Note: the PDK is modified. The flow below ran on IHP SG13G2 with a modified .lib file, in which the cells' delays, pin capacitances and power were randomly rescaled. The results are therefore not those of the original IHP SG13G2. The other PDK files (.lef, .gds, wire RC) are unchanged.

===== src/rtl/rc6_pkg.sv =====
// Shared RC6 constants, derived sizes and the key-expander FSM state type.
package rc6_pkg;

    localparam int ROUNDS    = 20;
    localparam int S_WORDS   = 2 * ROUNDS + 4;
    localparam int KEY_WORDS = 8;
    localparam int MIX_STEPS = 3 * ((S_WORDS > KEY_WORDS) ? S_WORDS : KEY_WORDS);
    localparam int CNT_W     = 8;

    localparam logic [31:0] P32 = 32'hB7E15163;
    localparam logic [31:0] Q32 = 32'h9E3779B9;

    typedef enum logic [2:0] {
        IDLE,
        CLEAR,
        LOAD,
        MIX,
        DONE
    } state_t;

endpackage


===== src/rtl/rc6_rotl32.sv =====
// 32-bit rotate-left by a 5-bit amount; an amount of 0 passes the word through.
module rc6_rotl32 (
    input  logic [31:0] din,
    input  logic [4:0]  amt,
    output logic [31:0] dout
);

    // A right shift by 32 yields 0, so amt==0 collapses to din.
    assign dout = (din << amt) | (din >> (6'd32 - {1'b0, amt}));

endmodule


===== src/rtl/rc6_key_expander.sv =====
// RC6 key-schedule sequencer: clears and loads the key register, then issues
// one S/L word update per cycle for the mixing loop and flags the subkeys valid.
module rc6_key_expander
    import rc6_pkg::*;
(
    input  logic         inClk,
    input  logic         inReset,
    input  logic         inStart,
    input  logic [255:0] inKey,
    input  logic [31:0]  inSregValue,
    input  logic [31:0]  inLregValue,
    input  logic [31:0]  inAdata,
    input  logic [31:0]  inBdata,
    output logic         outRegClear,
    output logic         outExtWr,
    output logic [255:0] outExtKey,
    output logic         outIntWr,
    output logic [31:0]  outSvalue,
    output logic [31:0]  outLvalue,
    output logic         outBusy,
    output logic         outDone,
    output logic         outKeyValid
);

    state_t             state, state_nxt;
    logic [CNT_W-1:0]   step_cnt;
    logic [255:0]       ext_key;
    logic               key_valid;

    logic [31:0]        s_sum, s_rot, ab_sum, l_sum, l_rot;

    always_ff @(posedge inClk) begin
        if (inReset) begin
            state     <= IDLE;
            step_cnt  <= '0;
            ext_key   <= '0;
            key_valid <= 1'b0;
        end else begin
            state <= state_nxt;
            if (state == IDLE && inStart) begin
                ext_key   <= inKey;
                key_valid <= 1'b0;
            end
            if (state == DONE) begin
                key_valid <= 1'b1;
            end
            if (state == LOAD) begin
                step_cnt <= '0;
            end else if (state == MIX) begin
                step_cnt <= step_cnt + CNT_W'(1);
            end
        end
    end

    always_comb begin
        state_nxt = state;
        case (state)
            IDLE:    if (inStart) state_nxt = CLEAR;
            CLEAR:   state_nxt = LOAD;
            LOAD:    state_nxt = MIX;
            MIX:     if (step_cnt == CNT_W'(MIX_STEPS - 1)) state_nxt = DONE;
            DONE:    state_nxt = IDLE;
            default: state_nxt = IDLE;
        endcase
    end

    // Single-cycle mixing step; the key register supplies S[i], L[j], A and B.
    assign s_sum  = inSregValue + inAdata + inBdata;

    rc6_rotl32 u_rotl_s (
        .din  (s_sum),
        .amt  (5'd3),
        .dout (s_rot)
    );

    assign ab_sum = s_rot + inBdata;
    assign l_sum  = inLregValue + ab_sum;

    rc6_rotl32 u_rotl_l (
        .din  (l_sum),
        .amt  (ab_sum[4:0]),
        .dout (l_rot)
    );

    assign outRegClear = (state == CLEAR);
    assign outExtWr    = (state == LOAD);
    assign outIntWr    = (state == MIX);
    assign outDone     = (state == DONE);
    assign outBusy     = (state == CLEAR) || (state == LOAD) || (state == MIX);
    assign outExtKey   = ext_key;
    assign outKeyValid = key_valid;
    assign outSvalue   = outIntWr ? s_rot : 32'd0;
    assign outLvalue   = outIntWr ? l_rot : 32'd0;

endmodule


===== config.mk =====
export PLATFORM = ihp-sg13g2
export DESIGN_NAME = rc6_key_expander
export DESIGN_NICKNAME = d
export VERILOG_FILES = /design/src/rtl/rc6_pkg.sv /design/src/rtl/rc6_rotl32.sv /design/src/rtl/rc6_key_expander.sv
export SDC_FILE = /design/constraint.sdc
export NUM_CORES = 1
export LEC_CHECK = 0
export ABC_AREA = 1
export BUFFER_PORTS_ARGS = -buffer_cell sg13g2_buf_2
export CAP_MARGIN = 20
export CORE_ASPECT_RATIO = 0.9
export CORE_MARGIN = 25
export CORE_UTILIZATION = 56
export CTS_CLUSTER_DIAMETER = 40
export DETAILED_ROUTE_END_ITERATION = 8
export HOLD_SLACK_MARGIN = 0.08
export LIB_FILES = /design/modified/sg13g2_stdcell_typ_1p20V_25C.lib
export MAX_ROUTING_LAYER = Metal4
export PLACE_DENSITY = 0.84
export SKIP_LAST_GASP = 1
export SYNTH_ARGS = -nofsm -noshare
export SYNTH_HDL_FRONTEND = slang
export SYNTH_HIERARCHICAL = 1
export SYNTH_SLANG_ARGS = --single-unit

===== constraint.sdc =====
create_clock -name inClk -period 10.6 [get_ports inClk]
set_clock_uncertainty 0.2 [all_clocks]
set_input_delay 2.12 -clock inClk [delete_from_list [all_inputs] [get_ports inClk]]
set_output_delay 2.12 -clock inClk [all_outputs]
set_load 0.05 [all_outputs]

===== ihp-sg13g2_excerpts/config.mk =====
# Some lines of ihp-sg13g2/config.mk
# The design's config.mk overrides what is set with ?=.
export DONT_USE_CELLS += \
sg13g2_lgcp_1 \
sg13g2_sighold \
sg13g2_slgcp_1 \
sg13g2_dfrbp_2
export IO_PLACER_V ?= Metal2
export IO_PLACER_H ?= Metal3
export CORE_MARGIN ?= 17.5
export PLACE_DENSITY ?= 0.65
export MIN_ROUTING_LAYER    ?= Metal2
export MAX_ROUTING_LAYER    ?= Metal5

===== ihp-sg13g2_excerpts/tech.lef =====
# Some lines of ihp-sg13g2/lef/sg13g2_tech.lef
LAYER Metal2
  TYPE ROUTING ;
  DIRECTION VERTICAL ;
  PITCH 0.48 ;
  WIDTH 0.20 ;
END Metal2
LAYER Metal3
  TYPE ROUTING ;
  DIRECTION HORIZONTAL ;
  PITCH 0.42 ;
  WIDTH 0.20 ;
END Metal3
LAYER Metal4
  TYPE ROUTING ;
  DIRECTION VERTICAL ;
  PITCH 0.48 ;
  WIDTH 0.20 ;
END Metal4
LAYER Metal5
  TYPE ROUTING ;
  DIRECTION HORIZONTAL ;
  PITCH 0.42 ;
  WIDTH 0.20 ;
END Metal5
# Some lines of ihp-sg13g2/lef/sg13g2_stdcell.lef
SITE CoreSite
  CLASS CORE ;
  SIZE 0.48 BY 3.78 ;
END CoreSite

===== ihp-sg13g2_excerpts/setRC.tcl =====
# Some lines of ihp-sg13g2/setRC.tcl
# Resistance in kohm and capacitance in pF, per um of wire. Final timing uses extracted values instead.
set_layer_rc -layer Metal2 -resistance 2.53519E-03 -capacitance 1.69121E-04
set_layer_rc -layer Metal3 -resistance 1.54329E-03 -capacitance 1.82832E-04
set_layer_rc -layer Metal4 -resistance 6.31424E-04 -capacitance 1.66454E-04
set_layer_rc -layer Metal5 -resistance 6.84051E-04 -capacitance 8.57431E-05
set_wire_rc -signal -resistance 2.07259E-03 -capacitance 1.73072E-04
set_wire_rc -clock -resistance 2.48603E-03 -capacitance 1.44812E-04

===== ihp-sg13g2_excerpts/modified/cells.lib =====
/* modified .lib: these are not the original PDK's values */
/* An excerpt, not the whole library; the values are the modified ones that the flow read. Cells:
   for some kinds of gate, the type with the most total area after synthesis (run 1). Some cells of
   the worst setup path after synthesis (run 1) are included. Some of that path's arcs have their
   delay table, with only the index points near the path's slews and loads. The other tables are
   samples, cut to their first index points. Other cells, attributes and tables are omitted. */
/* /design/modified/sg13g2_stdcell_typ_1p20V_25C.lib (modified) */
library (sg13g2_stdcell_typ_1p20V_25C) {
  delay_model : table_lookup;
  capacitive_load_unit (1,pf);
  leakage_power_unit : "1pW";
  time_unit : "1ns";
  voltage_unit : "1V";
  input_threshold_pct_fall : 50;
  input_threshold_pct_rise : 50;
  nom_voltage : 1.2;
  output_threshold_pct_fall : 50;
  output_threshold_pct_rise : 50;
  slew_lower_threshold_pct_fall : 20;
  slew_lower_threshold_pct_rise : 20;
  slew_upper_threshold_pct_fall : 80;
  slew_upper_threshold_pct_rise : 80;
  power_lut_template (POWER_7x7ds1) {
    variable_1 : input_transition_time;
    variable_2 : total_output_net_capacitance;
  }
  lu_table_template (TIMING_DELAY_7x7ds1) {
    variable_1 : input_net_transition;
    variable_2 : total_output_net_capacitance;
  }
  power_lut_template (passive_POWER_7x1ds1) {
    variable_1 : input_transition_time;
  }
  cell (sg13g2_a21oi_1) {
    area : 9.072;
    cell_leakage_power : 274.745;
    pin (Y) {
      direction : "output";
      function : "!((A1*A2)+B1)";
      max_capacitance : 0.3;
      timing () {
        related_pin : "A2";
        timing_sense : negative_unate;
        timing_type : combinational;
        cell_fall (TIMING_DELAY_7x7ds1) {
          index_1 ("0.0186, 0.0966, 0.174");
          index_2 ("0.001, 0.0234");
          values ( \
            "0.0292967, 0.0926228", \
            "0.0485919, 0.117641", \
            "0.0612755, 0.139308" \
          );
        }
      }
      internal_power () {
        related_pin : "B1";
        rise_power (POWER_7x7ds1) {
          index_1 ("0.0186, 0.0966, 0.174");
          index_2 ("0.001, 0.0234, 0.039");
          values ( \
            "0.00240321, 0.0028827, 0.00283847", \
            "0.00233951, 0.00261601, 0.00266748", \
            "0.00250454, 0.00253398, 0.00259774" \
          );
        }
      }
    }
    pin (A1) {
      direction : "input";
      capacitance : 0.00265225;
    }
    pin (A2) {
      direction : "input";
      capacitance : 0.00268355;
    }
    pin (B1) {
      direction : "input";
      capacitance : 0.0025329;
    }
  }
  cell (sg13g2_and2_1) {
    area : 9.072;
    cell_leakage_power : 275.22;
    pin (X) {
      direction : "output";
      function : "(A*B)";
      max_capacitance : 0.3;
      timing () {
        related_pin : "A";
        timing_sense : positive_unate;
        timing_type : combinational;
        cell_rise (TIMING_DELAY_7x7ds1) {
          index_1 ("0.0186, 0.0966");
          index_2 ("0.001, 0.0234, 0.039");
          values ( \
            "0.0609937, 0.124275, 0.164482", \
            "0.0906082, 0.154785, 0.194922" \
          );
        }
      }
    }
    pin (A) {
      direction : "input";
      capacitance : 0.00236458;
    }
    pin (B) {
      direction : "input";
      capacitance : 0.00235859;
    }
  }
  cell (sg13g2_buf_1) {
    area : 7.2576;
    cell_leakage_power : 218.428;
    pin (X) {
      direction : "output";
      function : "A";
      max_capacitance : 0.3;
      timing () {
        related_pin : "A";
        timing_sense : positive_unate;
        timing_type : combinational;
        cell_rise (TIMING_DELAY_7x7ds1) {
          index_1 ("0.0186, 0.0966");
          index_2 ("0.001, 0.0234, 0.039");
          values ( \
            "0.055168, 0.128, 0.176369", \
            "0.0921015, 0.165643, 0.214091" \
          );
        }
      }
    }
    pin (A) {
      direction : "input";
      capacitance : 0.00282924;
    }
  }
  cell (sg13g2_dfrbpq_1) {
    area : 48.9888;
    cell_leakage_power : 1123.14;
    pin (Q) {
      direction : "output";
      function : "IQ";
      max_capacitance : 0.3;
      timing () {
        related_pin : "CLK";
        timing_sense : non_unate;
        timing_type : rising_edge;
        cell_rise (TIMING_DELAY_7x7ds1) {
          index_1 ("0.0186, 0.0966");
          index_2 ("0.001, 0.0234");
          values ( \
            "0.121923, 0.172814", \
            "0.151229, 0.202568" \
          );
        }
      }
    }
    pin (CLK) {
      direction : "input";
      capacitance : 0.00301895;
      internal_power () {
        rise_power (passive_POWER_7x1ds1) {
          index_1 ("0.0186, 0.0966, 0.174");
          values ( \
            "0.0102735, 0.00991427, 0.00993882" \
          );
        }
      }
    }
    pin (D) {
      direction : "input";
      capacitance : 0.00154739;
    }
    pin (RESET_B) {
      direction : "input";
      capacitance : 0.00554446;
    }
    ff (IQ,IQN) {
      clear : "RESET_B'";
      clocked_on : "CLK";
      next_state : "D";
    }
  }
  cell (sg13g2_inv_1) {
    area : 5.4432;
    cell_leakage_power : 95.7649;
    pin (Y) {
      direction : "output";
      function : "!(A)";
      max_capacitance : 0.3;
      timing () {
        related_pin : "A";
        timing_sense : negative_unate;
        timing_type : combinational;
        cell_fall (TIMING_DELAY_7x7ds1) {
          index_1 ("0.0186, 0.0966");
          index_2 ("0.001, 0.0234, 0.039");
          values ( \
            "0.0238606, 0.0865778, 0.12793", \
            "0.047621, 0.14142, 0.186578" \
          );
        }
      }
    }
    pin (A) {
      direction : "input";
      capacitance : 0.00295347;
    }
  }
  cell (sg13g2_mux2_1) {
    area : 18.144;
    cell_leakage_power : 367.045;
    pin (X) {
      direction : "output";
      function : "(!S*A0)+(S*A1)";
      max_capacitance : 0.3;
      timing () {
        related_pin : "A0";
        timing_sense : positive_unate;
        timing_type : combinational;
        cell_rise (TIMING_DELAY_7x7ds1) {
          index_1 ("0.0186, 0.0966");
          index_2 ("0.001, 0.0234");
          values ( \
            "0.0544337, 0.103091", \
            "0.0789026, 0.127789" \
          );
        }
      }
    }
    pin (A0) {
      direction : "input";
      capacitance : 0.00297519;
    }
    pin (A1) {
      direction : "input";
      capacitance : 0.00308653;
    }
    pin (S) {
      direction : "input";
      capacitance : 0.00540383;
    }
  }
  cell (sg13g2_nand2_1) {
    area : 7.2576;
    cell_leakage_power : 133.243;
    pin (Y) {
      direction : "output";
      function : "!(A*B)";
      max_capacitance : 0.3;
      timing () {
        related_pin : "B";
        timing_sense : negative_unate;
        timing_type : combinational;
        cell_rise (TIMING_DELAY_7x7ds1) {
          index_1 ("0.0186, 0.0966");
          index_2 ("0.001, 0.0234");
          values ( \
            "0.0235664, 0.0803109", \
            "0.0464906, 0.118791" \
          );
        }
      }
      internal_power () {
        related_pin : "B";
        rise_power (POWER_7x7ds1) {
          index_1 ("0.0186, 0.0966");
          index_2 ("0.001, 0.0234");
          values ( \
            "0.00234014, 0.00251714", \
            "0.00215713, 0.00235383" \
          );
        }
      }
    }
    pin (A) {
      direction : "input";
      capacitance : 0.00334768;
    }
    pin (B) {
      direction : "input";
      capacitance : 0.00345462;
    }
  }
  cell (sg13g2_nor2_1) {
    area : 7.2576;
    cell_leakage_power : 92.0451;
    pin (Y) {
      direction : "output";
      function : "!(A+B)";
      max_capacitance : 0.3;
      timing () {
        related_pin : "A";
        timing_sense : negative_unate;
        timing_type : combinational;
        cell_rise (TIMING_DELAY_7x7ds1) {
          index_1 ("0.0186, 0.0966, 0.174");
          index_2 ("0.001, 0.0234");
          values ( \
            "0.0310414, 0.127959", \
            "0.0485518, 0.15099", \
            "0.0580663, 0.171085" \
          );
        }
      }
      timing () {
        related_pin : "B";
        timing_sense : negative_unate;
        timing_type : combinational;
        cell_rise (TIMING_DELAY_7x7ds1) {
          index_1 ("0.0186, 0.0966");
          index_2 ("0.001, 0.0234");
          values ( \
            "0.0262283, 0.124234", \
            "0.0431555, 0.150359" \
          );
        }
      }
    }
    pin (A) {
      direction : "input";
      capacitance : 0.00364882;
    }
    pin (B) {
      direction : "input";
      capacitance : 0.00350287;
    }
  }
  cell (sg13g2_nor2b_1) {
    area : 9.072;
    pin (Y) {
      direction : "output";
      function : "!(A+!B_N)";
      max_capacitance : 0.3;
      timing () {
        related_pin : "A";
        timing_sense : negative_unate;
        timing_type : combinational;
        cell_rise (TIMING_DELAY_7x7ds1) {
          index_1 ("0.0186, 0.0966");
          index_2 ("0.001, 0.0234, 0.039");
          values ( \
            "0.0261383, 0.124385, 0.191109", \
            "0.043108, 0.150486, 0.217296" \
          );
        }
      }
    }
    pin (A) {
      direction : "input";
      capacitance : 0.00350818;
    }
    pin (B_N) {
      direction : "input";
      capacitance : 0.00271912;
    }
  }
  cell (sg13g2_o21ai_1) {
    area : 9.072;
    cell_leakage_power : 184.894;
    pin (Y) {
      direction : "output";
      function : "!((A1+A2)*B1)";
      max_capacitance : 0.3;
      timing () {
        related_pin : "A1";
        timing_sense : negative_unate;
        timing_type : combinational;
        cell_rise (TIMING_DELAY_7x7ds1) {
          index_1 ("0.0186, 0.0966");
          index_2 ("0.001, 0.0234, 0.039");
          values ( \
            "0.0735256, 0.24599, 0.364082", \
            "0.104883, 0.281635, 0.400039" \
          );
        }
      }
    }
    pin (A1) {
      direction : "input";
      capacitance : 0.00354013;
    }
    pin (A2) {
      direction : "input";
      capacitance : 0.00350763;
    }
    pin (B1) {
      direction : "input";
      capacitance : 0.00337011;
    }
  }
  cell (sg13g2_or2_1) {
    area : 9.072;
    cell_leakage_power : 220.598;
    pin (X) {
      direction : "output";
      function : "(A+B)";
      max_capacitance : 0.3;
      timing () {
        related_pin : "A";
        timing_sense : positive_unate;
        timing_type : combinational;
        cell_rise (TIMING_DELAY_7x7ds1) {
          index_1 ("0.0186, 0.0966");
          index_2 ("0.001, 0.0234");
          values ( \
            "0.0400204, 0.0868621", \
            "0.0664066, 0.11362" \
          );
        }
      }
    }
    pin (A) {
      direction : "input";
      capacitance : 0.00271563;
    }
    pin (B) {
      direction : "input";
      capacitance : 0.00252683;
    }
  }
  cell (sg13g2_tiehi) {
    area : 7.2576;
    cell_leakage_power : 103.358;
    pin (L_HI) {
      direction : "output";
      function : "1";
    }
  }
  cell (sg13g2_xnor2_1) {
    area : 14.5152;
    cell_leakage_power : 344.738;
    pin (Y) {
      direction : "output";
      function : "!(A^B)";
      max_capacitance : 0.3;
      timing () {
        related_pin : "B";
        timing_sense : non_unate;
        timing_type : combinational;
        cell_rise (TIMING_DELAY_7x7ds1) {
          index_1 ("0.0186, 0.0966, 0.174, 0.3294");
          index_2 ("0.001, 0.0234");
          values ( \
            "0.0419546, 0.160387", \
            "0.0671408, 0.192438", \
            "0.0829365, 0.222942", \
            "0.104315, 0.276343" \
          );
        }
      }
    }
    pin (A) {
      direction : "input";
      capacitance : 0.00646506;
    }
    pin (B) {
      direction : "input";
      capacitance : 0.00585156;
    }
  }
}

Results with the modified .lib:
# After elaboration in Yosys (flattened, before gate mapping)

Cells that the tools add are included.

Register bits: 268
Bits in latches: 0
Memory bits (writable): 0
Memory bits (read-only): 0
Input bits: 387
Output and inout bits: 326
Word-level logic and storage cells: 35
Memories: 0

Add/subtract/negate cells: 6
$mul: 0
Div/mod/pow operators: 0
Order comparisons: 0
Equality and inequality tests: 7
Shift operators: 2
Mux-type cells: 7
Bitwise operators: 2
Reductions and logical operators: 7

Operator list:

| cell                  | count |
|---|---|
| $add A32 B32 Y32      | 4 |
| $mux W32              | 2 |
| $or A32 B3 Y32        | 1 |
| $or A32 B32 Y32       | 1 |
| $shl A32 B5 Y32       | 1 |
| $shr A32 B6 Y32       | 1 |
| $pmux W3 S4           | 1 |
| $add A8 B1 Y8 const B | 1 |
| $eq A8 B8 Y1 const B  | 1 |
| $eq A3 B2 Y1 const B  | 2 |
| $mux W3               | 2 |
| $sub A6 B5 Y6 const A | 1 |
| $eq A3 B1 Y1 const B  | 1 |
| $eq A3 B3 Y1 const B  | 1 |
| $logic_not A3 Y1      | 1 |
| $logic_or A1 B1 Y1    | 2 |
| $mux W1               | 2 |
| $ne A2 B1 Y1 const B  | 1 |
| $ne A2 B2 Y1 const B  | 1 |
| $reduce_and A2 Y1     | 1 |
| $reduce_bool A2 Y1    | 1 |
| $reduce_or A2 Y1      | 1 |
| $logic_and A1 B1 Y1   | 1 |

# Logic depth before layout (Yosys ltp)

Gate-level depths: netlist (run 1).

Depth in word-level cells: 8
Mapped depth: 101
Gate-level depth less buffers: 101

# Modules after synthesis

The synthesis (run 1) kept the hierarchy.

By module, submodules not included:

| module           | instances | cells an instance | area each (µm²) | seq. area each (µm²) |
|---|---|---|---|---|
| rc6_key_expander | 1         | 2,238             | 29,560.2        | 13,129.0 |
| rc6_rotl32       | 2         | 694               | 6,143.5         | 0.0 |

# Least setup slack after synthesis (run 1)

Ideal clock, no wire load.

Path type: input to output
From: in inAdata[4]
To: out outLvalue[10]
Arrival: 6,988 ps
Data required time: 8,280 ps
Slack: 1,292 ps
Stages: 91
Buffers on the path: 0
Path through: inv_1 nand2_1 nor2b_1 xnor2_1 xnor2_1 nor2b_1 nor2b_1 nor2b_1 nor2b_2 nor2b_1 nor2b_1 nor2b_2 a21oi_2 nor2b_1 nor2b_1 a21oi_2 a21oi_1 nor2_2 (+55 left out) nor2b_2 a21oi_2 a21oi_2 nor2b_2 nor2b_2 nor2b_1 nor2_1 inv_1 nor2_1 nor2_1 nor2_1 nor2_1 a21oi_2 nand2_1 a21oi_1 a21oi_1 inv_1 nor2b_1

Word-level cells in the longest chain between the ends: 8
Elaborated cells between the ends (all ways): 10
Classes of those cells: add/sub (5); shift (2); mux (1); bitwise (2)

RTL lines:

| item                                                      | RTL line               | text |
|---|---|---|
| from (decl)                                               | rc6_key_expander.sv:12 | `input logic [31:0] inAdata,` |
| $add A32 B32 Y32 (*) (2 in a row)                         | rc6_key_expander.sv:68 | `assign s_sum = inSregValue + inAdata + inBdata;` |
| net s_sum[30]                                             | rc6_key_expander.sv:30 | `logic [31:0] s_sum, s_rot, ab_sum, l_sum, l_rot;` |
| $or A32 B3 Y32 (*)                                        | rc6_rotl32.sv:9        | `assign dout = (din << amt) \| (din >> (6'd32 - {1'b0, amt}));` |
| net s_rot[1]                                              | rc6_key_expander.sv:30 |  |
| $add A32 B32 Y32 (*)                                      | rc6_key_expander.sv:76 | `assign ab_sum = s_rot + inBdata;` |
| net ab_sum[3]                                             | rc6_key_expander.sv:30 |  |
| $add A32 B32 Y32 (*)                                      | rc6_key_expander.sv:77 | `assign l_sum = inLregValue + ab_sum;` |
| net l_sum[31]                                             | rc6_key_expander.sv:30 |  |
| $shr A32 B6 Y32 / $shl A32 B5 Y32 (equally long branches) | rc6_rotl32.sv:9        |  |
| $or A32 B32 Y32 (*)                                       | rc6_rotl32.sv:9        |  |
| net l_rot[10]                                             | rc6_key_expander.sv:30 |  |
| $mux W32 (*)                                              | rc6_key_expander.sv:93 | `assign outLvalue = outIntWr ? l_rot : 32'd0;` |
| to (decl)                                                 | rc6_key_expander.sv:19 | `output logic [31:0] outLvalue,` |

The timed path passes the listed nets; every way through them passes the cells marked *.

# Worst setup path after layout (run 1)

From: in inSregValue[4]
To: out outLvalue[26]

Word-level cells in the longest chain between the ends: 8
Elaborated cells between the ends (all ways): 10
Classes of those cells: add/sub (5); shift (2); mux (1); bitwise (2)

RTL lines:

| item                                                      | RTL line               | text |
|---|---|---|
| from (decl)                                               | rc6_key_expander.sv:10 | `input logic [31:0] inSregValue,` |
| $add A32 B32 Y32 (*) (2 in a row)                         | rc6_key_expander.sv:68 |  |
| net s_sum[30]                                             | rc6_key_expander.sv:30 |  |
| $or A32 B3 Y32 (*)                                        | rc6_rotl32.sv:9        |  |
| net s_rot[1]                                              | rc6_key_expander.sv:30 |  |
| $add A32 B32 Y32 (*)                                      | rc6_key_expander.sv:76 |  |
| net ab_sum[2]                                             | rc6_key_expander.sv:30 |  |
| $add A32 B32 Y32 (*)                                      | rc6_key_expander.sv:77 |  |
| net l_sum[31]                                             | rc6_key_expander.sv:30 |  |
| $shr A32 B6 Y32 / $shl A32 B5 Y32 (equally long branches) | rc6_rotl32.sv:9        |  |
| $or A32 B32 Y32 (*)                                       | rc6_rotl32.sv:9        |  |
| net l_rot[26]                                             | rc6_key_expander.sv:30 |  |
| $mux W32 (*)                                              | rc6_key_expander.sv:93 |  |

Marked as above.

# Cells and area after synthesis (run 1), for the excerpt's cell types

Instances and area:

| library cell     | count | area (µm²) |
|---|---|---|
| dfrbpq_1         | 268   | 13,129.0 |
| nand2_1          | 960   | 6,967.3 |
| a21oi_1          | 632   | 5,733.5 |
| nor2_1           | 485   | 3,519.9 |
| nor2b_1          | 216   | 1,959.6 |
| xnor2_1          | 118   | 1,712.8 |
| inv_1            | 282   | 1,535.0 |
| buf_1            | 137   | 994.3 |
| mux2_1           | 34    | 616.9 |
| o21ai_1          | 21    | 190.5 |
| or2_1            | 18    | 163.3 |
| and2_1           | 17    | 154.2 |
| tiehi            | 1     | 7.3 |
| other types (21) | 437   | 5,163.6 |
| all cells        | 3,626 | 41,847.1 |

# Cell delays on the worst setup path before layout (run 1)

Ideal clock, no wire load.

Path type: input to output
Input arrival: 2.1200 ns

Arcs:

| library cell   | timing arc | edge in and out | input slew (ns) | fanout | output load (pF) | arc delay (ns) |
|---|---|---|---|---|---|---|
| inv_1          | A -> Y     | rise -> fall    | 0.0000          | 2      | 0.0067           | 0.0324 |
| nand2_1        | B -> Y     | fall -> rise    | 0.0282          | 2      | 0.0054           | 0.0378 |
| nor2b_1        | B_N -> Y   | rise -> rise    | 0.0328          | 1      | 0.0059           | 0.0789 |
| xnor2_1        | B -> Y     | rise -> rise    | 0.0502          | 2      | 0.0095           | 0.0983 |
| xnor2_1        | B -> Y     | rise -> rise    | 0.0992          | 2      | 0.0093           | 0.1140 |
| nor2b_1        | B_N -> Y   | rise -> rise    | 0.1026          | 1      | 0.0036           | 0.0905 |
| nor2b_1        | A -> Y     | rise -> fall    | 0.0367          | 2      | 0.0092           | 0.0355 |
| nor2b_1        | A -> Y     | fall -> rise    | 0.0315          | 1      | 0.0070           | 0.0556 |
| nor2b_2        | A -> Y     | rise -> fall    | 0.0577          | 3      | 0.0119           | 0.0343 |
| nor2b_1        | A -> Y     | fall -> rise    | 0.0270          | 1      | 0.0036           | 0.0395 |
| nor2b_1        | A -> Y     | rise -> fall    | 0.0371          | 1      | 0.0066           | 0.0306 |
| nor2b_2        | A -> Y     | fall -> rise    | 0.0255          | 3      | 0.0140           | 0.0528 |
| (+67 left out) | -          | -               | -               | -      | -                | - |
| nor2_1         | B -> Y     | fall -> rise    | 0.0192          | 2      | 0.0066           | 0.0509 |
| inv_1          | A -> Y     | rise -> fall    | 0.0539          | 3      | 0.0110           | 0.0689 |
| nor2_1         | A -> Y     | fall -> rise    | 0.0549          | 1      | 0.0036           | 0.0507 |
| nor2_1         | B -> Y     | rise -> fall    | 0.0391          | 2      | 0.0067           | 0.0314 |
| nor2_1         | B -> Y     | fall -> rise    | 0.0286          | 3      | 0.0096           | 0.0665 |
| nor2_1         | B -> Y     | rise -> fall    | 0.0743          | 1      | 0.0048           | 0.0363 |
| a21oi_2        | B1 -> Y    | fall -> rise    | 0.0245          | 2      | 0.0070           | 0.0403 |
| nand2_1        | A -> Y     | rise -> fall    | 0.0373          | 2      | 0.0061           | 0.0516 |
| a21oi_1        | A1 -> Y    | fall -> rise    | 0.0455          | 1      | 0.0027           | 0.0443 |
| a21oi_1        | A2 -> Y    | rise -> fall    | 0.0368          | 1      | 0.0029           | 0.0393 |
| inv_1          | A -> Y     | fall -> rise    | 0.0265          | 1      | 0.0028           | 0.0333 |
| nor2b_1        | B_N -> Y   | rise -> rise    | 0.0254          | 1      | 0.0500           | 0.2658 |

Arrival: 6.9883 ns
Data required time: 8.2800 ns
Slack: 1.2917 ns

Results with the modified .lib:
==> results of run 1 <==
## logic make-up after synthesis
family	share of synthesized area, %
DFF	31.37
muxes	1.474
buffers and inverters	8.637
AOI/OAI and AO/OA	17.23
other	0.03469
and+or+nand+nor	36.22
xor gates and xnor gates	5.030
## per-layer routing
| layer | share of wire [%] | global-route usage (%) |
|---|---|---|
| Metal2 | 44 | 46.80 |
| Metal3 | 43 | 30.46 |
| Metal4 | 13 | 3.837 |
| Metal5 | 0 | - |
## worst reg2reg max path: stages (launching register included)
cell and delay (ns):
dfrbpq_1 0.18, inv_1 0.11, nand3_1 0.15, inv_1 0.12, buf_1 0.31, buf_1 0.26
buf_1 0.27, buf_1 0.23, buf_1 0.22, buf_1 0.23, buf_1 0.25, nand2_1 0.10
a21oi_1 0.08
## cell type report
class	count	area share [%]
Inverter	304	3.042
Timing Repair Buffer	1179	21.43
Tie cell	279	3.489
Clock inverter	23	0.3751
Clock buffer	84	5.627
Multi-Input combinational cell	2859	43.42
Sequential cell	268	22.62
## flip-flops by register name, summed over array words and instances, names as in the netlist
name	cells
state	3
step_cnt	8
outKeyValid	1
outExtKey	256
## power groups by stage
stage / clock, uW / combinational [uW] / sequential, uW
final: 1310 / 2890 / 1400
after global routing: 1330 / 3090 / 1410
after CTS: 1250 / 2690 / 1390
after detailed placement: 0 / 2590 / 1410
after global placement: 0 / 2570 / 1410
after floorplan: 0 / 1930 / 1530
## layout by cell type (no fill, tap or decap), drive strengths merged, types with 83 or more instances in the layout
master / synthesis / layout
buf: 193 / 1000
nand2: 970 / 970
dfrbpq: 268 / 268
inv: 304 / 327
nor3: 83 / 83
nor2b: 238 / 238
xnor2: 118 / 118
tiehi: 1 / 270
a21oi: 699 / 699
dlygate4sd3: 0 / 263
nor2: 531 / 531
## worst max-delay path by stage
stage,startpoint,endpoint
3_5_place_dp,inSregValue[4],outLvalue[26]
3_3_place_gp,inSregValue[4],outLvalue[18]
5_1_grt,inSregValue[4],outLvalue[26]
6_report,inSregValue[4],outLvalue[26]
2_1_floorplan,inAdata[4],outLvalue[10]
4_1_cts,inSregValue[4],outLvalue[18]
## timing repair
action	in CTS	in global routing
resized for setup	0	61
setup buffers	0	3
hold buffers	263	0
endpoints found under the setup margin	0	32
endpoints found under the hold margin	264	0
## through the flow
step,setup TNS [ns],instance area (um^2),power (uW)
after floorplan,0,43860,3459
after global placement,0,49910,3978
after detailed placement,0,49910,4001
after CTS,0,57690,5333
after global routing,-0.6316,58040,5830
final,0,58040,5599
==> qor.yml, run 1 <==
worstHoldPathCells: 3
peakVddDrop_mv: 5.458
synth_common_cells: "960 x nand2_1, 632 x a21oi_1, 485 x nor2_1"
ff2ff_path_depth: 12
cp_max_fo: 3
synth-main-ff-cell: "dfrbpq_1"
antenna_found_initial: 0
die_x_um: 338.2
critPathSlowestCell: "xnor2_1"
route.detailed.drc: 0
ys_seq_elements: 268
synth_seq_area_share_pct: 31.37
seqPwrFrac_pct: 25.1
yosysWarnings: 5
setup_violations: 0
grt_max_degree: 61
dp_slack_ns: 0.3090
hold_class: "register to register"
required_ns: 8.28
crit-reg2reg-launch: "state[1]"
ys_top_cells_by_area: "dfrbpq_1 31%, nand2_1 17%, a21oi_1 14%"
critical_path.top_delay_family: "simple AND/OR/NAND/NOR gates"
tightest_slew_ns: 0.3602
num_antenna_cells: 0
route.metal3.wl_um: 71360
grt_overflow_total: 0
clock_latency_ns: 0.36
initial_core_util_pct: 56.62
yosys.area.top_type_share_pct: 31.37
cts-root-buf: "buf_16"
syn_avg_cell_area_um2: 11.54
htree_levels: 3
fp-row-count: 68
first_iter_violations: 3511
drv_fanout: 0
fin_crit_ns: 10.13
crit_top_cell: "a21oi_2"
die_y_um: 309.3
reg2reg_to: "outExtKey[160]"
path_depth: 93
instances_no_fill: 4996
arrival_ns: 7.81
grt_pass1_wl_um: 234400
combPwrFrac_pct: 51.6
worst_slack_ns: 0.4675
rrSetupSlack_ns: 7.81
critPathLaunchType: "input port"
multi_input_area_um2: 25200
finalCritPeriodShare_pct: 95.59
gp_congestion: 0.8063
core-area_um2: 73900
grt_use_total_pct: 27.31
post_drt_wl_per_cell_um: 33.24
hold-path-endpoint: "step_cnt[1]"
clock-sinks: 268
min_from: "step_cnt[0]"
dieArea_um2: 104600
fill_cells: 3090
p_int_uw: 3233
dr_total_vias: 31521
hold_slack_ns: 0.1074
p_per_area_nw_per_um2: 96.47
status: "complete, no violations"
syn_inst: 3626
cts_tree: "built"
wl_metal2_um: 73360
area_growth_pct: 38.70
slowest_delay_ns: 0.16
cp_num_buf_inv: 7
cts_buffers: 65
yosysMostFrequentCell: "nand2_1"
wl_metal4_um: 21370
drive_gt1_share_pct: 20.48
dp_hpwl_um: 111300
slew_violations: 0
regArea_um2: 13130
final_util_pct: 78.54
post-synth-top-area-cell: "dfrbpq_1"
slew_headroom_pct: 85.63
via_per_inst: 6.309
yosysUniqueCellTypes: 34
grt_pass1_vias: 29439
hold_violations: 0
path_class: "input port to output port"
timing.max_cap.violations: 0
clk_pin_slew_ns: 0.03
pin_count: 713
swShare_pct: 42.21
switching_power_uw: 2363
dp.cells: 4623
drtAntennaViolNets: 0
p_clk_share_pct: 23.4
nets: 5343
drtPass1Iterations: 6
port_buffers: 712
synth_area_um2: 41850
leakage_uw: 2.734
fmax_mhz: 98.69
endpoint_kind: "output port"
drt-total-wl_um: 166100
clockBufferDepth: 3
tap_cells: 0
No activity file was read; power rests on OpenSTA's default activity.
==> run 2: changes to the inputs <==
--- a/config.mk
+++ b/config.mk
@@ -10,15 +10,14 @@
 export CAP_MARGIN = 20
 export CORE_ASPECT_RATIO = 0.9
 export CORE_MARGIN = 25
-export CORE_UTILIZATION = 56
+export CORE_UTILIZATION = 54
 export CTS_CLUSTER_DIAMETER = 40
 export DETAILED_ROUTE_END_ITERATION = 8
 export HOLD_SLACK_MARGIN = 0.08
 export LIB_FILES = /design/modified/sg13g2_stdcell_typ_1p20V_25C.lib
 export MAX_ROUTING_LAYER = Metal4
-export PLACE_DENSITY = 0.84
+export PLACE_DENSITY = 0.83
 export SKIP_LAST_GASP = 1
 export SYNTH_ARGS = -nofsm -noshare
 export SYNTH_HDL_FRONTEND = slang
-export SYNTH_HIERARCHICAL = 1
 export SYNTH_SLANG_ARGS = --single-unit
Results with the modified .lib:
==> run 2 against run 1 <==
  * Clock power fell by 7%
  * Critical path depth fell by 14
  * Design area fell by 11%
  * Wire length fell by 16%
  * Cell count fell by 14%
  * Non-clock buffer count fell by 8
  * Core utilization rose by 0.32 points
  * Combinational power fell by 5%
  * Fmax rose by 9.2%
  * Hold slack improved by 0.0073 ns
  * Sequential power barely moved
  * Critical endpoint is now outLvalue[20]
  * Largest power group unchanged
  * Highest routed layer unchanged
==> qor.yml, run 2 <==
syn_avg_cell_area_um2: 12.32
arrival_ns: 6.96
wl_metal2_um: 67100
htree_levels: 3
grt_use_total_pct: 25.33
cp_max_fo: 8
cts-root-buf: "buf_8"
die_y_um: 295.3
multi_input_area_um2: 19740
post_drt_wl_per_cell_um: 32.20
placed_area_um2: 44310
grt_pass1_wl_um: 200000
critPathSlowestCell: "xnor2_1"
area_growth_pct: 43.57
largest_reg_flops: 256
cts_setup_buffers: 0
cts_hold_buffers: 262
gp_congestion: 0.8207
path_class: "input port to output port"
grt_pass1_vias: 24958
final_util_pct: 78.86
via_per_inst: 6.107
synth-main-ff-cell: "dfrbpq_1"
critPathLaunchType: "input port"
synth_seq_area_share_pct: 36.37
grt_overflow_total: 0
fill_cells: 2676
drtAntennaViolNets: 0
required_ns: 8.28
drive_gt1_share_pct: 23.60
p_per_area_nw_per_um2: 103.3
yosysWarnings: 1
clockBufferDepth: 3
first_iter_violations: 2732
regArea_um2: 13130
timing.max_cap.violations: 0
rrSetupSlack_ns: 7.80
postCtsResizedCells: 0
post-synth-top-area-cell: "dfrbpq_1"
tightest_slew_ns: 0.4025
setup_violations: 0
fin_crit_ns: 9.276
die_x_um: 322.5
yosysUniqueCellTypes: 35
dieArea_um2: 95240
cts_buffers: 58
wl_metal4_um: 17760
hold_violations: 0
clk_pin_slew_ns: 0.03
synth_common_cells: "633 x nand2_1, 493 x a21oi_1, 487 x nor2_1"
clock_latency_ns: 0.41
pin_count: 713
drtPass1Iterations: 5
drt-total-wl_um: 139000
slew_headroom_pct: 83.95
num_antenna_cells: 0
grt_setup_unrepaired: "no"
grt_max_degree: 9
slew_violations: 0
slowest_delay_ns: 0.31
yosys.area.top_type_share_pct: 36.37
route.detailed.drc: 0
cts_tree: "built"
leakage_uw: 2.431
antenna_found_initial: 0
fin_area_um2: 51830
peakVddDrop_mv: 4.184
endpoint_kind: "output port"
initial_core_util_pct: 54.93
core-area_um2: 65720
synth_area_um2: 36100
drv_fanout: 0
nets: 4663
crit_top_cell: "nor2b_2"
dr_total_vias: 26364
port_buffers: 712
clock-sinks: 268
yosysMostFrequentCell: "nand2_1"
syn_inst: 2930
finalCritPeriodShare_pct: 87.51
instances_no_fill: 4317
final_common_cell: "buf_2"
final_cell_mix: "718 x buf_2, 633 x nand2_1, 493 x a21oi_1"
fmax_mhz: 107.8
hold_class: "register to register"
fp-row-count: 64
ys_top_cells_by_area: "dfrbpq_1 36%, nand2_1 13%, a21oi_1 12%"
tap_cells: 0
ys_seq_elements: 268
status: "complete, no violations"
route.metal3.wl_um: 54160
fin_tns_setup_ns: 0
dp_hpwl_um: 92710
dp.cells: 3954
[run 2: cell count changes in the layout (fill, tap and decap cells not counted), moves of 23 or more]
cell and delta:
a21oi_1 -135, a21oi_2 -23, inv_1 -24, mux2_1 -25, nand2_1 -326, nor2b_1 -87
[run 2: final timing paths]
kind,start,end,cells after the start
max,inBdata[2],outLvalue[20],79
min,outExtKey[245],outExtKey[245],2
max reg2reg,state[2],outExtKey[29],12
min reg2reg,outExtKey[245],outExtKey[245],2
[run 2: kinds of logic (layout without fill, tap and decap cells)]
group	Yosys count	in the layout	share of synthesized area (%)
AOI/OAI and AO/OA	603	603	16.25
other	1	268	0.02010
and+or+nand+nor	1488	1488	32.83
xor gates and xnor gates	125	125	5.026
DFF	268	268	36.37
buffers and inverters	434	1554	8.936
muxes	11	11	0.5629
[run 2: per-stage QoR]
stage / setup WS, ns / hold slack, ns / total power, uW
finish: 1.324 / 0.1147 / 5354
CTS: 1.411 / 0.08773 / 5186
detailed placement: 1.426 / 0.02170 / 3932
global placement: 1.614 / 0.01902 / 3915
floorplan: 2.102 / 0.01834 / 3429
global route: 0.9529 / 0.1142 / 5601
[run 2: report_power, final]
| group | switching, uW | internal, uW | total [uW] |
|---|---|---|---|
| sequential | 35.5 | 1370 | 1400 |
| clock | 488 | 726 | 1220 |
| combinational | 1760 | 972 | 2740 |
[run 2: area by class of cell]
type | instances | area share [%]
Multi-Input combinational cell | 2227 | 38.08
Sequential cell | 268 | 25.33
Timing Repair Buffer | 1171 | 23.48
Clock buffer | 80 | 5.867
Tie cell | 268 | 3.753
Inverter | 282 | 3.112
Clock inverter | 21 | 0.3781
[run 2: worst max-delay path, delay by kind of cell]
kind            cells  cell delay [ns]
simple gates       54             2.71
compound gates     18             1.06
buf+inv             5             0.64
xor+xnor            2             0.45
[run 2: per-layer routing]
layer	track usage, %	share of wire (%)
Metal5	-	0
Metal3	25.61	39
Metal2	47.10	48
Metal4	3.234	13
==> run 3: changes to the inputs <==
==> constraint.sdc (replaced) <==
create_clock -name inClk -period 10.6 [get_ports inClk]
set_clock_uncertainty 0.2 [all_clocks]
set_input_delay 0.53 -clock inClk [delete_from_list [all_inputs] [get_ports inClk]]
set_output_delay 0.53 -clock inClk [all_outputs]
set_load 0.05 [all_outputs]
Results with the modified .lib:
==> run 3 against run 2 <==
  * Clock power is 8% lower
  * Via count rose by 9.5%
  * Cell count rose by 5.1%
  * Sequential cell count is the same
  * Largest power group unchanged
==> qor.yml, run 3 (synthesis results as in run 2) <==
route.detailed.drc: 0
die_x_um: 322.5
peakVddDrop_mv: 6.864
nets: 4890
dp_slack_ns: 4.630
final_common_cell: "buf_2"
multi_input_area_um2: 19740
finalCritPeriodShare_pct: 58.93
grt_setup_unrepaired: "no"
antenna_found_initial: 0
clk_pin_slew_ns: 0.03
hold_violations: 0
hold_class: "input port to register"
dp_hpwl_um: 92490
port_buffers: 712
initial_core_util_pct: 54.93
final_cell_mix: "722 x buf_2, 633 x nand2_1, 493 x a21oi_1"
grt_max_degree: 9
grt_use_total_pct: 28.88
fill_cells: 2241
area_growth_pct: 52.87
grt_overflow_total: 0
pin_count: 713
cp_max_fo: 8
path_class: "input port to output port"
combPwrFrac_pct: 53.1
p_clk_share_pct: 20.8
fin_tns_setup_ns: 0
timing.max_cap.violations: 0
fin_area_um2: 55190
tightest_slew_ns: 0.4023
tap_cells: 0
arrival_ns: 5.52
critPathSlowestCell: "xnor2_1"
drive_gt1_share_pct: 22.28
grt_pass1_vias: 27077
drtAntennaViolNets: 0
fmax_mhz: 160.1
clockBufferDepth: 3
cts_buffers: 56
swShare_pct: 43.77
switching_power_uw: 2359
gp_congestion: 0.8174
slowest_delay_ns: 0.31
crit_top_cell: "nor2b_2"
largest_reg_flops: 256
clock-sinks: 268
post_drt_wl_per_cell_um: 35.06
regArea_um2: 13130
core-area_um2: 65720
required_ns: 9.87
num_antenna_cells: 0
slew_headroom_pct: 83.96
p_per_area_nw_per_um2: 97.67
htree_levels: 3
clock_latency_ns: 0.40
slew_violations: 0
die_y_um: 295.3
endpoint_kind: "output port"
p_int_uw: 3029
drtPass1Iterations: 7
grt_pass1_wl_um: 225400
critPathLaunchType: "input port"
seqPwrFrac_pct: 26.1
drv_fanout: 0
status: "complete, no violations"
instances_no_fill: 4538
setup_violations: 0
fin_crit_ns: 6.246
dieArea_um2: 95240
dr_total_vias: 28872
first_iter_violations: 3503
cts-root-buf: "buf_8"
placed_area_um2: 44310
dp.cells: 3953
via_per_inst: 6.362
leakage_uw: 2.287
cts_tree: "built"
fp-row-count: 64
worst_slack_ns: 4.354
drt-total-wl_um: 159100
==> run 3: cell count changes in the layout (fill, tap and decap cells not counted), sizes merged <==
cell,previous run,this run
inv,303,302
buf,989,981
dlygate4sd3,262,492
==> run 3: power by group through the flow <==
stage	registers (uW)	clock network [uW]	logic (uW)
global route	1410	1140	3060
floorplan	1530	0	1900
detailed placement	1410	0	2520
CTS	1390	1040	2680
global placement	1410	0	2510
finish	1410	1120	2860
==> run 3: path summary, 6_finish.rpt <==
path	slack [ns]	startpoint	endpoint	cells after the start
min	0.11	inKey[83]	outExtKey[83]	3
min reg2reg	0.12	outExtKey[93]	outExtKey[93]	2
max reg2reg	7.25	state[2]	outExtKey[148]	13
max	4.35	inAdata[2]	outLvalue[16]	75
==> run 3: worst max-delay path: cells and delay by family <==
family                 cells  cell delay (ns)
AO/OA/AOI/OAI             17             1.13
buffers and inverters      3             0.49
AND/OR/NAND/NOR           52             2.74
XOR/XNOR                   3             0.60
==> run 3: metrics by stage <==
step                util [%]  hold slack [ns]  total power, uW
CTS                    83.94          0.08023             5115
finish                 83.97           0.1120             5390
floorplan                  -          0.01834             3429
detailed placement     67.41          0.02197             3935
global placement       67.41          0.01993             3916
global route           83.97          0.09173             5609
==> run 3: final cells by class <==
class | count | share of cell area (%)
tie | 268 | 3.524
multi-input combinational | 2227 | 35.77
sequential | 268 | 23.79
clock inverter | 20 | 0.3288
timing repair buffer | 1400 | 28.84
inverter | 282 | 2.923
clock buffer | 73 | 4.830
==> run 3: what timing repair did <==
item	4_1_cts	5_1_grt
gates resized for setup	0	0
setup buffers	0	0
hold buffers	491	1
hold endpoints to repair	263	1
setup endpoints to repair	0	0
==> run 3: metal layers <==
| metal | GRT usage [%] | wire length (um) | up-vias |
|---|---|---|---|
| Metal1 | - | - | 12364 |
| Metal2 | 52.71 | 72650 | 13637 |
| Metal3 | 27.99 | 60260 | 2871 |
| Metal4 | 6.146 | 26180 | 0 |
| Metal5 | - | 0 | - |
